## src/rtl/adder_pkg.sv

```systemverilog
// Shared op encodings and width helpers for the pipelined flexible adder.
package adder_pkg;

    localparam logic OP_ADD = 1'b0;
    localparam logic OP_SUB = 1'b1;

    function automatic int max_width(input int wa, input int wb);
        return (wa > wb) ? wa : wb;
    endfunction

    function automatic int seg_width(input int wi, input int stages);
        return (wi + stages - 1) / stages;
    endfunction

endpackage

```

## src/rtl/adder_segment.sv

```systemverilog
// One registered slice of the carry chain: sum slice plus carry out, held when en is low.
module adder_segment
    import adder_pkg::*;
#(
    parameter int W = 1
) (
    input  logic         clk,
    input  logic         clr_n,
    input  logic         en,
    input  logic [W-1:0] a_i,
    input  logic [W-1:0] b_i,
    input  logic         c_i,
    output logic [W-1:0] s_o,
    output logic         c_o
);

    logic [W:0] sum_d;
    logic [W:0] sum_q;

    assign sum_d = {1'b0, a_i} + {1'b0, b_i} + {{W{1'b0}}, c_i};

    always_ff @(posedge clk or negedge clr_n) begin
        if (!clr_n) begin
            sum_q <= '0;
        end else if (en) begin
            sum_q <= sum_d;
        end
    end

    assign s_o = sum_q[W-1:0];
    assign c_o = sum_q[W];

endmodule

```

## src/rtl/adder_pipelined_flexible.sv

```systemverilog
// Add/subtract with the carry chain split across STAGES register stages and valid/ready flow.
// Define ADDER_PIPELINED_SAT_EN to clamp the result on overflow instead of wrapping.
module adder_pipelined_flexible
    import adder_pkg::*;
#(
    parameter int WIDTH_A   = 8,
    parameter int WIDTH_B   = 8,
    parameter int SIGNED    = 0,
    parameter int STAGES    = 2,
    parameter int WIDTH_OUT = 1 + max_width(WIDTH_A, WIDTH_B)
) (
    input  logic                 clk,
    input  logic                 RST,
    input  logic                 in_valid,
    output logic                 in_ready,
    input  logic [WIDTH_A-1:0]   a,
    input  logic [WIDTH_B-1:0]   b,
    input  logic                 op,
    output logic                 out_valid,
    input  logic                 out_ready,
    output logic [WIDTH_OUT-1:0] result,
    output logic                 ovf
);

    localparam int WI  = 1 + max_width(WIDTH_A, WIDTH_B);
    localparam int SEG = seg_width(WI, STAGES);
    // Chain is padded to a whole number of segments; bits above WI are discarded.
    localparam int WP  = SEG * STAGES;

    logic [WP-1:0] a_ext, b_ext, b_eff;

    if (SIGNED != 0) begin : g_sext
        assign a_ext = {{(WP-WIDTH_A){a[WIDTH_A-1]}}, a};
        assign b_ext = {{(WP-WIDTH_B){b[WIDTH_B-1]}}, b};
    end else begin : g_zext
        assign a_ext = {{(WP-WIDTH_A){1'b0}}, a};
        assign b_ext = {{(WP-WIDTH_B){1'b0}}, b};
    end

    assign b_eff = (op == OP_ADD) ? b_ext : ~b_ext;

    logic              advance;
    logic [STAGES-1:0] valid_d, valid_q;
    logic [WP-1:0]     opa_d [STAGES];
    logic [WP-1:0]     opb_d [STAGES];
    logic [WP-1:0]     low_d [STAGES];
    logic              cin_d [STAGES];
    logic [WP-1:0]     opa_q [STAGES];
    logic [WP-1:0]     opb_q [STAGES];
    logic [WP-1:0]     low_q [STAGES];
    logic [SEG-1:0]    sum_q [STAGES];
    logic              cout_q[STAGES];
    logic [WP-1:0]     res_w [STAGES];

    assign advance   = !valid_q[STAGES-1] || out_ready;
    assign in_ready  = advance;
    assign out_valid = valid_q[STAGES-1];

    always_comb begin
        valid_d[0] = in_valid;
        opa_d[0]   = a_ext;
        opb_d[0]   = b_eff;
        low_d[0]   = '0;
        cin_d[0]   = (op == OP_SUB);
        for (int k = 1; k < STAGES; k++) begin
            valid_d[k] = valid_q[k-1];
            opa_d[k]   = opa_q[k-1];
            opb_d[k]   = opb_q[k-1];
            low_d[k]   = res_w[k-1];
            cin_d[k]   = cout_q[k-1];
        end
    end

    // res_w[k]: finished low segments carried along with the slice computed in stage k.
    always_comb begin
        for (int k = 0; k < STAGES; k++) begin
            res_w[k] = low_q[k];
            res_w[k][k*SEG +: SEG] = sum_q[k];
        end
    end

    for (genvar k = 0; k < STAGES; k++) begin : g_seg
        adder_segment #(.W(SEG)) u_seg (
            .clk   (clk),
            .clr_n (RST),
            .en    (advance),
            .a_i   (opa_d[k][k*SEG +: SEG]),
            .b_i   (opb_d[k][k*SEG +: SEG]),
            .c_i   (cin_d[k]),
            .s_o   (sum_q[k]),
            .c_o   (cout_q[k])
        );
    end

    always_ff @(posedge clk or negedge RST) begin
        if (!RST) begin
            valid_q <= '0;
            for (int k = 0; k < STAGES; k++) begin
                opa_q[k] <= '0;
                opb_q[k] <= '0;
                low_q[k] <= '0;
            end
        end else if (advance) begin
            valid_q <= valid_d;
            for (int k = 0; k < STAGES; k++) begin
                opa_q[k] <= opa_d[k];
                opb_q[k] <= opb_d[k];
                low_q[k] <= low_d[k];
            end
        end
    end

    logic [WI-1:0] full_w;
    logic          ovf_w;

    assign full_w = res_w[STAGES-1][WI-1:0];

    if (WIDTH_OUT >= WI) begin : g_exact
        assign ovf_w = 1'b0;
    end else if (SIGNED != 0) begin : g_sovf
        assign ovf_w = !((&full_w[WI-1:WIDTH_OUT-1]) || !(|full_w[WI-1:WIDTH_OUT-1]));
    end else begin : g_uovf
        assign ovf_w = |full_w[WI-1:WIDTH_OUT];
    end

    assign ovf = ovf_w;

`ifdef ADDER_PIPELINED_SAT_EN
    always_comb begin
        result = full_w[WIDTH_OUT-1:0];
        if (ovf_w) begin
            result = '1;
            if (SIGNED != 0) begin
                // Negative overflow -> 100..0, positive -> 011..1.
                result = {WIDTH_OUT{~full_w[WI-1]}};
                result[WIDTH_OUT-1] = full_w[WI-1];
            end
        end
    end
`else
    assign result = full_w[WIDTH_OUT-1:0];
`endif

endmodule

```

## config.mk

```make
export PLATFORM = asap7
export DESIGN_NAME = adder_pipelined_flexible
export DESIGN_NICKNAME = d
export VERILOG_FILES = /design/src/rtl/adder_pkg.sv /design/src/rtl/adder_segment.sv /design/src/rtl/adder_pipelined_flexible.sv
export SDC_FILE = /design/constraint.sdc
export NUM_CORES = 1
export LEC_CHECK = 0
export BUFFER_PORTS_ARGS = -buffer_cell BUFx4_ASAP7_75t_R
export CAP_MARGIN = 10
export CORE_ASPECT_RATIO = 1.4
export CORE_UTILIZATION = 45
export CORNER = TC
export DETAILED_ROUTE_END_ITERATION = 10
export GPL_TIMING_DRIVEN = 0
export PLACE_DENSITY = 0.68
export SYNTH_ARGS = -nofsm -noshare
export SYNTH_HDL_FRONTEND = slang
export SYNTH_SLANG_ARGS = --single-unit
export TNS_END_PERCENT = 20
```

## constraint.sdc

```tcl
# times in ps, capacitances in fF
create_clock -name clk -period 590 [get_ports clk]
set_input_delay 88.5 -clock clk [delete_from_list [all_inputs] [get_ports clk]]
set_output_delay 88.5 -clock clk [all_outputs]
set_load 1 [all_outputs]
```

# Word-level counts from Yosys, hierarchy flattened
# Cells that the tools add are included.
[op_classes]
reduce_logical = 2
n_mux = 1
add_sub_neg = 4
n_bitwise = 1
[op_table]
columns = ["op", "n"]
rows = [
  ["$mux W9", 1],
  ["$not A8 Y9", 1],
  ["$add A5 B5 Y6", 1],
  ["$add A6 B1 Y6", 1],
  ["$add A3 B4 Y4", 1],
  ["$add A4 B1 Y4", 1],
  ["$logic_not A1 Y1", 1],
  ["$logic_or A1 B1 Y1", 1],
]
[totals]
elab_cells = 14
ff_bits = 34
input_bits = 21
output_inout_bits = 12

# Depth between registers and ports, before layout
# Gate-level depths: netlist of run 1.
[logic_depth]
word_depth = 4
ltp_mapped = 8

# By module
# Synthesis of run 1 repeated with hierarchy kept, for this count alone.
[hier_totals]
hier_cells = 181
area_unflattened_um2 = 25.325
[by_module_without_submodules]
columns = ["mod", "seq_area_each_um2", "area_per_inst_um2", "instances", "cells_per_inst"]
rows = [
  ["adder_segment", 2.274, 7.071, 2, 52],
  ["adder_pipelined_flexible", 5.307, 11.183, 1, 77],
]

# Least setup slack after synthesis of run 1
# OpenSTA, ideal clock, no wires.
[synth_path]
path_kind = "input -> register"
start = "input port op"
end = "register g_seg[0].u_seg.sum_q[4]"
required_time_ps = 571.1
cell_stages = 8
arrival_ps = 312.0
slack_ps = 259.1
setup_ps = 18.9
path_cell_list = "BUFx6f > BUFx3 > XOR2x2 > FAx1 > OR2x2 > AO221x1 > XNOR2x1 > OA21x2"
[synth_via]
elab_chain_len = 3
[synth_rtl]
columns = ["element", "line_no", "source"]
rows = [
  ["start, declared", "adder_pipelined_flexible.sv:18", "input logic op,"],
  ["$mux W9", "adder_pipelined_flexible.sv:40", "assign b_eff = (op == OP_ADD) ? b_ext : ~b_ext;"],
  ["$add A5 B5 Y6", "adder_segment.sv:20", "assign sum_d = {1'b0, a_i} + {1'b0, b_i} + {{W{1'b0}}, c_i};"],
  ["$add A6 B1 Y6 *", "adder_segment.sv:20", ""],
  ["end signal, assigned", "adder_segment.sv:26", "sum_q <= sum_d;"],
  ["end, declared", "adder_segment.sv:18", "logic [W:0] sum_q;"],
]
# Mark *: on every way between the ends. The rest lies on a longest branch, timed or not.
# A chain may end at the register's enable or synchronous reset.

# Worst setup path after layout of run 1
[layout_path]
start = "register valid_q[1]"
end = "output port in_ready"
[layout_via]
elab_chain_len = 2
[layout_rtl]
columns = ["element", "line_no", "source"]
rows = [
  ["start, declared", "adder_pipelined_flexible.sv:43", "logic [STAGES-1:0] valid_d, valid_q;"],
  ["start signal, assigned", "adder_pipelined_flexible.sv:104", "valid_q <= valid_d;"],
  ["$logic_not A1 Y1", "adder_pipelined_flexible.sv:55", "assign advance = !valid_q[STAGES-1] || out_ready;"],
  ["$logic_or A1 B1 Y1", "adder_pipelined_flexible.sv:55", ""],
  ["end, declared", "adder_pipelined_flexible.sv:15", "output logic in_ready,"],
]
# Every way passes these cells.

==> flow_summary.toml, run 1 <==
[run_status]
status = "complete, no violations"

[setup_path]
crit_required_ps = 501
crit_path_max_fanout = 10
reg2reg_depth = 6
reg2reg_slack_ps = 336
reg2reg_from = "g_seg[0].u_seg.sum_q[5]"
critPathKind = "register to output pin"
cp-start-kind = "register"
worstSetupEndpointType = "output pin"
reg2reg_to = "g_seg[1].u_seg.sum_q[3]"
critPathArrivalTime_ps = 268

[timing]
tightest_slew_ps = 81.0
fin_hold_ws_ps = 41.7
finalCritPeriodShare = 0.605
min_period_ps = 357
finalSetupTns_ps = 0
fmax_mhz = 2800
fin_skew_ps = 3.98
setup_viol_count_final = 0
hold_viol = 0
rsz0062_at_grt = "no"
slew_viol_final = 0
slew_headroom = 0.747

[global_routing]
track_usage = 0.0616
m4_usage = 0.0143
m3_usage = 0.134
gr-total-overflow = 0
grt_busiest_layer = "M3"
grt_max_degree = 25
first_global_vias = 1489
m2_usage = 0.124
grt_pass1_wl_um = 651

[floorplanning]
die_area_um2 = 82.2
start_util = 0.469
fp-row-count = 30
die_x_um = 7.95
die_y_um = 10.3
coreArea_um2 = 47.7
boundaryPins = 33

[power_and_ir_drop]
power_density_nw_per_um2 = 5620
p_seq_frac = 0.422
combPwrFrac = 0.459
swShare = 0.319
switching_power_mw = 0.0505
internal_power_mw = 0.108
peakVddDrop_mv = 2.96
p_leak_nw = 17.6
clockPowerShare = 0.119

[synth]
syn_area_um2 = 22.3
yosysSeqAreaShare = 0.407
synth_area_leader_cell = "DFFASRHQNx1"
synth-main-ff-cell = "DFFASRHQNx1"
synthCells = 155
ys_types = 32
yosysTopAreaCellShare = 0.407
netlist_top_cells_area = "DFFASRHQNx1, AO21x1, XNOR2x2, NAND2x1, XOR2x2"
synthArstFlopShare = 1.00
synth-seq-cells = 24
yosys_warnings = 1
syn_avg_cell_area_um2 = 0.144

[layout]
regArea_um2 = 9.10
multi_input_area_um2 = 11.3
fillerInstances = 267
nets = 235
stdcell_count = 269
drive_gt1_frac = 0.392
n_antenna_cell = 0
syn_to_final_growth_pct = 26.1

[clock_network]
cts_tree = "done"
ctsResizeCount = 0
root_buffer = "BUFx2"
clock_latency_ps = 48
h-tree-depth = 1
cts_setup_buffers = 0
cts_buffers = 3
cts.clk_slew.worst_paths_ps = 38
ctsHoldBuffers = 0
clk_path_buf_depth = 2
cts_sinks = 24

[routing]
via_per_inst = 5.31
routedWlPerCell_um = 1.37
drtPass1Iterations = 2
drt_iter0_drc = 18
drc = 0
drt-total-wl_um = 368
num_vias = 1428
antenna_left = 0

[placement]
port_buffers = 28
dp_hpwl_um = 303
gp_congestion = 0.503
dp.cells = 266

[run]
maxCapViolCount = 0

[min_path]
min_path_type = "input pin to asynchronous set/reset pin"
## worst max-delay path: stages (launching register included)
cell         delay [ps]
DFFASRHQNx1          68
NOR2x1               21
INVx1                14
BUFx2                37
BUFx2                43
BUFx4                34
## synth_stat cells (2+ instances only)
library cell and n:
XNOR2x1 2, MAJx2 4, NAND2x1 11, NOR2x1 10
FAx1 3, INVx1 20, BUFx2 7, XOR2x2 6
AND3x1 4, XNOR2x2 8, OR2x2 3, BUFx3 2
OA21x2 7, AO21x1 16, OA31x2 2, DFFASRHQNx1 24
AND2x2 8, AO221x1 4
## sequential cells by signal, summed over array words and instances (netlist names)
signal             cells
g_seg.u_seg.sum_q     10
opa_d                  3
opb_d                  4
result                 5
valid_q                2
## placed cells by master (no fill, tap or decap), drive strengths merged
cell type / count
BUF: 41
DFFASRHQN: 24
TIEHI: 24
INV: 21
AO21: 16
NAND2: 11
NOR2: 10
XNOR2: 10
AND2: 8
OA21: 7
XOR2: 6
AND3: 4
AO221: 4
MAJ: 4
OR2: 3
FA: 3
OA31: 2
AO22: 2
OAI21: 1
NOR3: 1
AOI22: 1
AOI221: 1
OR3: 1
AND4: 1
AOI21: 1
OA211: 1
TIELO: 1
## stage by stage
stage               utilization  power, mW  worst slack, ps  area (um^2)
global route              0.591      0.165              220         28.2
CTS                       0.591      0.160              231         28.2
floorplan                     -      0.120              259         23.3
global placement          0.586      0.141              245         27.9
finish                    0.591      0.158              233         28.2
detailed placement        0.586      0.142              243         27.9
## metal layers
layer	share of wire	wire length (um)	vias to the layer above
M3	0.55	204	54
M1	-	-	572
M6	0	0	0
M5	0.043	16	0
M2	0.32	118	788
M7	0	0	-
M4	0.076	28	14
## kinds of logic after synthesis
family | count (synthesis) | share of synthesized area
AOI/OAI and AO/OA | 36 | 0.184
xor gates and xnor gates | 16 | 0.116
adders and majority gates | 7 | 0.0509
buffers and inverters | 31 | 0.0809
DFF | 24 | 0.407
other | 2 | 0.00392
and+or+nand+nor | 39 | 0.157
## power by group through the flow
stage                     registers, mW  logic [mW]  clock network, mW
final                            0.0668      0.0727             0.0189
after global routing             0.0675      0.0769             0.0202
after detailed placement         0.0685      0.0732                  0
after CTS                        0.0670      0.0734             0.0192
after floorplan                  0.0676      0.0520                  0
after global placement           0.0683      0.0725                  0
## worst max path at each step
stage | start | endpoint | slack [ps]
after global routing | valid_q[1] | in_ready | 220
after CTS | valid_q[1] | in_ready | 231
final | valid_q[1] | in_ready | 233
after global placement | op | g_seg[0].u_seg.sum_q[4] | 245
after floorplan | op | g_seg[0].u_seg.sum_q[4] | 259
after detailed placement | op | g_seg[0].u_seg.sum_q[4] | 243
## layout make-up
type / count / share of cell area
tie: 25 / 0.0388
inverter: 21 / 0.0347
sequential: 24 / 0.323
timing repair buffer: 28 / 0.101
clock buffer: 3 / 0.00776
tap: 60 / 0.0621
buffer: 10 / 0.0295
multi-input combinational: 98 / 0.403
(Power assumes the default switching activity.)
==> run 2, diff against run 1 <==
PLACE_DENSITY = 0.71   (was 0.68)
clock period = 320 ps   (was 590 ps; I/O delays follow)
==> run 2 against run 1 <==
Effect of this change:
- worst hold slack lost 28 ps
- critical path type unchanged
- core utilization grew 0.37 points
- cell area up 0.62%
- critical path depth down 1
- die area stayed put
- register-to-register slack worse by 280 ps
- power up 92%
- highest routed layer unchanged
- sequential share of layout area fell by 0.20 points
- largest power group unchanged
==> flow_summary.toml, run 2 (same netlist as run 1, synthesis figures left out) <==
[run_status]
status = "complete, no violations"

[placement]
gp_congestion = 0.505
dp_hpwl_um = 313
placed_cell_area_um2 = 27.9
port_buffers = 28
dpl_worst_slack_ps = 12.8

[layout]
layout_commonest_cell = "BUFx4"
drive_gt1_frac = 0.395
layout_common_cells = "BUFx4, DFFASRHQNx1, TIEHIx1, INVx1, AO21x1"
n_antenna_cell = 0
syn_to_final_growth_pct = 26.9
nets = 235
largest_reg_flops = 10
final_cell_area_um2 = 28.3
largest-register = "g_seg.u_seg.sum_q"

[global_routing]
first_global_vias = 1497
track_usage = 0.0603
grt_pass1_wl_um = 634
gr-total-overflow = 0
grt_max_degree = 25

[power_and_ir_drop]
p_leak_nw = 17.9
power_density_nw_per_um2 = 10700
peakVddDrop_mv = 4.91

[timing]
rsz0062_at_grt = "no"
slew_headroom = 0.748
finalSetupTns_ps = 0
tightest_slew_ps = 80.8
fmax_mhz = 3350
min_period_ps = 298
worst_slack_ps = 21.9
finalCritPeriodShare = 0.932
fin_skew_ps = 4.21
setup_viol_count_final = 0
hold_viol = 0
slew_viol_final = 0
fin_hold_ws_ps = 14.1

[clock_network]
clock_latency_ps = 49
clk_path_buf_depth = 2
ctsResizeCount = 0
cts.clk_slew.worst_paths_ps = 40
cts_buffers = 3
cts_sinks = 24
root_buffer = "BUFx2"
h-tree-depth = 1
cts_setup_buffers = 0
cts_tree = "done"

[setup_path]
critPathKind = "register to output pin"
worstSetupEndpointType = "output pin"
slowest_delay_ps = 68
crit_chain = "NOR2x1, INVx1, BUFx2, BUFx4"
crit_path_max_fanout = 19
cp-start-kind = "register"
cp_slowest_cell = "DFFASRHQNx1"
crit_required_ps = 272
critPathArrivalTime_ps = 250
reg2reg_slack_ps = 56

[routing]
routedWlPerCell_um = 1.36
num_vias = 1431
drc = 0
drt_iter0_drc = 28
antenna_left = 0
drt-total-wl_um = 368
via_per_inst = 5.30
drtPass1Iterations = 3

[floorplanning]
die_x_um = 7.95
die_y_um = 10.3
fp-row-count = 30
start_util = 0.469
boundaryPins = 33
coreArea_um2 = 47.7
die_area_um2 = 82.2

[min_path]
min_path_type = "input pin to asynchronous set/reset pin"

[run]
maxCapViolCount = 0
[run 2: changes by cell type in the layout (fill, tap and decap cells not counted), sizes merged]
cell / delta
BUF: +1
[run 2: path summary, 6_finish.rpt]
| kind | startpoint | end | depth (start not counted) |
|---|---|---|---|
| setup reg to reg | valid_q[1] | result[4] | 6 |
| hold reg to reg | valid_q[0] | valid_q[1] | 1 |
| max in group asynchronous | RST | g_seg[0].u_seg.sum_q[1] | 2 |
| min in group clk | a[6] | opa_d[6] | 2 |
| hold / removal | RST | result[1] | 2 |
| setup / recovery | valid_q[1] | in_ready | 4 |
[run 2: cell type report]
cell class	instances	area [um^2]
inverter	21	0.977
multi-input combinational	98	11.3
tap	60	1.75
sequential	24	9.10
buffer	9	0.758
clock buffer	4	0.394
tie	25	1.09
fill	264	19.3
timing repair buffer	29	2.93
[run 2: layer usage]
layer | wire [um] | track usage | vias up
M1 | - | - | 571
M2 | 111 | 0.107 | 775
M3 | 208 | 0.139 | 68
M4 | 30 | 0.0186 | 17
M5 | 18 | 0.0245 | 0
M6 | 0 | 0 | 0
M7 | 0 | 0 | -
[run 2: worst max-delay path, delay by kind of cell, from the launching register on]
family / cells / cell delay (ps)
buffers and inverters: 3 / 108
flip-flops: 1 / 68
AND/OR/NAND/NOR: 1 / 21
[run 2: metrics by stage]
stage | total power [mW] | util | std cells
3_5_place_dp | 0.262 | 0.586 | 266
5_1_grt | 0.315 | 0.594 | 270
4_1_cts | 0.307 | 0.596 | 271
6_report | 0.304 | 0.594 | 270
2_1_floorplan | 0.221 | - | 178
3_3_place_gp | 0.259 | 0.586 | 266
[run 2: power by group]
| group | internal [mW] | switching, mW | total, mW |
|---|---|---|---|
| Sequential | 0.110 | 0.0126 | 0.123 |
| Combinational | 0.0785 | 0.0559 | 0.134 |
| Clock | 0.0202 | 0.0261 | 0.0463 |
| Total | 0.209 | 0.0947 | 0.304 |
[run 2: what timing repair did]
item / CTS / global route
hold buffers: 1 / 0
endpoints found under the setup margin: 0 / 1
hold endpoints to repair: 1 / 0
==> run 3, diff against run 2 <==
ABC_AREA = 1   (was default)
CORE_UTILIZATION = 50   (was 45)
PLACE_DENSITY = 0.77   (was 0.71)
==> run 3 against run 2 <==
Effect of this change:
- worst setup slack worse by 10 ps
- via count down 4.3%
- highest routed layer unchanged
- largest cell class unchanged
- worst hold slack worse by 0.87 ps
- critical endpoint unchanged
- area after synthesis down 4.0%
==> flow_summary.toml, run 3 <==
[timing]
fmax_mhz = 3240
tightest_slew_ps = 79.2
setup_viol_count_final = 0
slew_viol_final = 0
fin_hold_ws_ps = 13.2
hold_viol = 0
finalSetupTns_ps = 0
slew_headroom = 0.752
finalCritPeriodShare = 0.963
min_period_ps = 308
fin_skew_ps = 4.20
rsz0062_at_grt = "no"

[clock_network]
cts_buffers = 3
clock_latency_ps = 48
ctsResizeCount = 0
cts.clk_slew.worst_paths_ps = 39
clk_path_buf_depth = 2
root_buffer = "BUFx2"
cts_sinks = 24
h-tree-depth = 1
cts_setup_buffers = 0
cts_tree = "done"

[setup_path]
reg2reg_slack_ps = 91
critPathKind = "register to output pin"
cp_slowest_cell = "DFFASRHQNx1"
critPathArrivalTime_ps = 260
slowest_delay_ps = 73
crit_path_max_fanout = 10
cp-start-kind = "register"
cpLargestDelayFamily = "buffers and inverters"
crit_required_ps = 272
worstSetupEndpointType = "output pin"
crit_chain = "NOR2x1, INVx1, BUFx2, BUFx4"
cp_num_buf_inv = 3

[layout]
fillerInstances = 227
layout_common_cells = "BUFx4, INVx1, DFFASRHQNx1, TIEHIx1, AO21x1"
drive_gt1_frac = 0.313
n_antenna_cell = 0
layout_commonest_cell = "BUFx4"
largest_reg_flops = 10
largest-register = "g_seg.u_seg.sum_q"
syn_to_final_growth_pct = 29.2
nets = 236
stdcell_count = 267

[routing]
drc = 0
antenna_left = 0
drt_iter0_drc = 44
drtPass1Iterations = 2
drt-total-wl_um = 333
via_per_inst = 5.13
num_vias = 1369
routedWlPerCell_um = 1.25

[global_routing]
grt_max_degree = 25
grt_pass1_wl_um = 596
gr-total-overflow = 0
track_usage = 0.0609
first_global_vias = 1425

[synth]
yosysSeqAreaShare = 0.424
synthArstFlopShare = 1.00
ys_types = 26
synthCells = 152
syn_avg_cell_area_um2 = 0.141
synth_area_leader_cell = "DFFASRHQNx1"
syn_area_um2 = 21.4
yosys_warnings = 1
synth-main-ff-cell = "DFFASRHQNx1"
synth_common_cells = "DFFASRHQNx1, INVx1, AO21x1"
yosysTopAreaCellShare = 0.424
netlist_top_cells_area = "DFFASRHQNx1, AO21x1, NOR2x1, XOR2x2, INVx1"
synth-seq-cells = 24

[placement]
gp_congestion = 0.483
port_buffers = 31
dp_hpwl_um = 282
dp.cells = 262

[power_and_ir_drop]
p_leak_nw = 17.5
peakVddDrop_mv = 5.35
power_density_nw_per_um2 = 10700

[floorplanning]
start_util = 0.515
fp-row-count = 28
die_area_um2 = 73.5
die_y_um = 9.75
coreArea_um2 = 41.6
boundaryPins = 33
die_x_um = 7.54

[run]
maxCapViolCount = 0

[min_path]
min_path_type = "input pin to asynchronous set/reset pin"

[run_status]
status = "complete, no violations"
run 3: layer usage:
metal,wire [um],up-vias,GRT usage
M1,-,547,-
M2,111,723,0.122
M3,180,78,0.129
M4,19,21,0.0117
M5,22,0,0.0336
M6,0,0,0
M7,0,-,0
run 3: area by class of cell:
class                   count  area [um^2]  area share
plain buffers               6        0.627      0.0226
clock buffers               4        0.394      0.0142
inverters                  26         1.17      0.0421
multi-input cells          94         10.5       0.378
flip-flops and latches     24         9.10       0.328
well taps                  56         1.63      0.0589
tie cells                  25         1.09      0.0395
repair buffers             32         3.24       0.117
run 3: worst reg2reg max path, delay by kind of cell, from the launching register on:
kind                   cells  stage delay (ps)
buffers and inverters      2               75
AO/OA/AOI/OAI              1               18
flip-flops                 1               75
AND/OR/NAND/NOR            2               45
run 3: logic make-up after synthesis:
| logic type | count (synthesis) | share of synthesized area |
|---|---|---|
| buf+inv | 32 | 0.0836 |
| compound gates | 39 | 0.185 |
| other cells | 2 | 0.00408 |
| fa+ha+maj | 3 | 0.0286 |
| simple gates | 38 | 0.167 |
| flops | 24 | 0.424 |
| xor+xnor | 14 | 0.107 |
run 3: final timing paths:
kind                                         start                      end  cells after the start
min in group clk                          in_valid               valid_q[0]                      2
setup reg to reg                        valid_q[1]                 opb_d[7]                      5
setup / recovery                        valid_q[1]                 in_ready                      4
hold reg to reg            g_seg[0].u_seg.sum_q[1]  g_seg[0].u_seg.sum_q[1]                      1
max in group asynchronous                      RST  g_seg[1].u_seg.sum_q[2]                      2
hold / removal                                 RST               valid_q[0]                      2
run 3: stage by stage:
step / worst slack [ps] / utilization / power [mW] / cell area (um^2)
2_1_floorplan: 87.2 / - / 0.214 / 22.5
3_3_place_gp: 47.4 / 0.654 / 0.253 / 27.3
3_5_place_dp: 45.0 / 0.654 / 0.256 / 27.3
4_1_cts: 11.3 / 0.666 / 0.299 / 27.7
5_1_grt: 0.364 / 0.666 / 0.308 / 27.7
6_report: 11.7 / 0.666 / 0.297 / 27.7
run 3: power breakdown:
group | switching (mW) | internal (mW)
Combinational | 0.0584 | 0.0719
Sequential | 0.0129 | 0.108
Clock | 0.0256 | 0.0202
Total | 0.0969 | 0.200
run 3: timing repair:
| action | 4_1_cts | 5_1_grt |
|---|---|---|
| endpoints found under the setup margin | 0 | 0 |
| endpoints found under the hold margin | 1 | 0 |
| hold buffers | 1 | 0 |
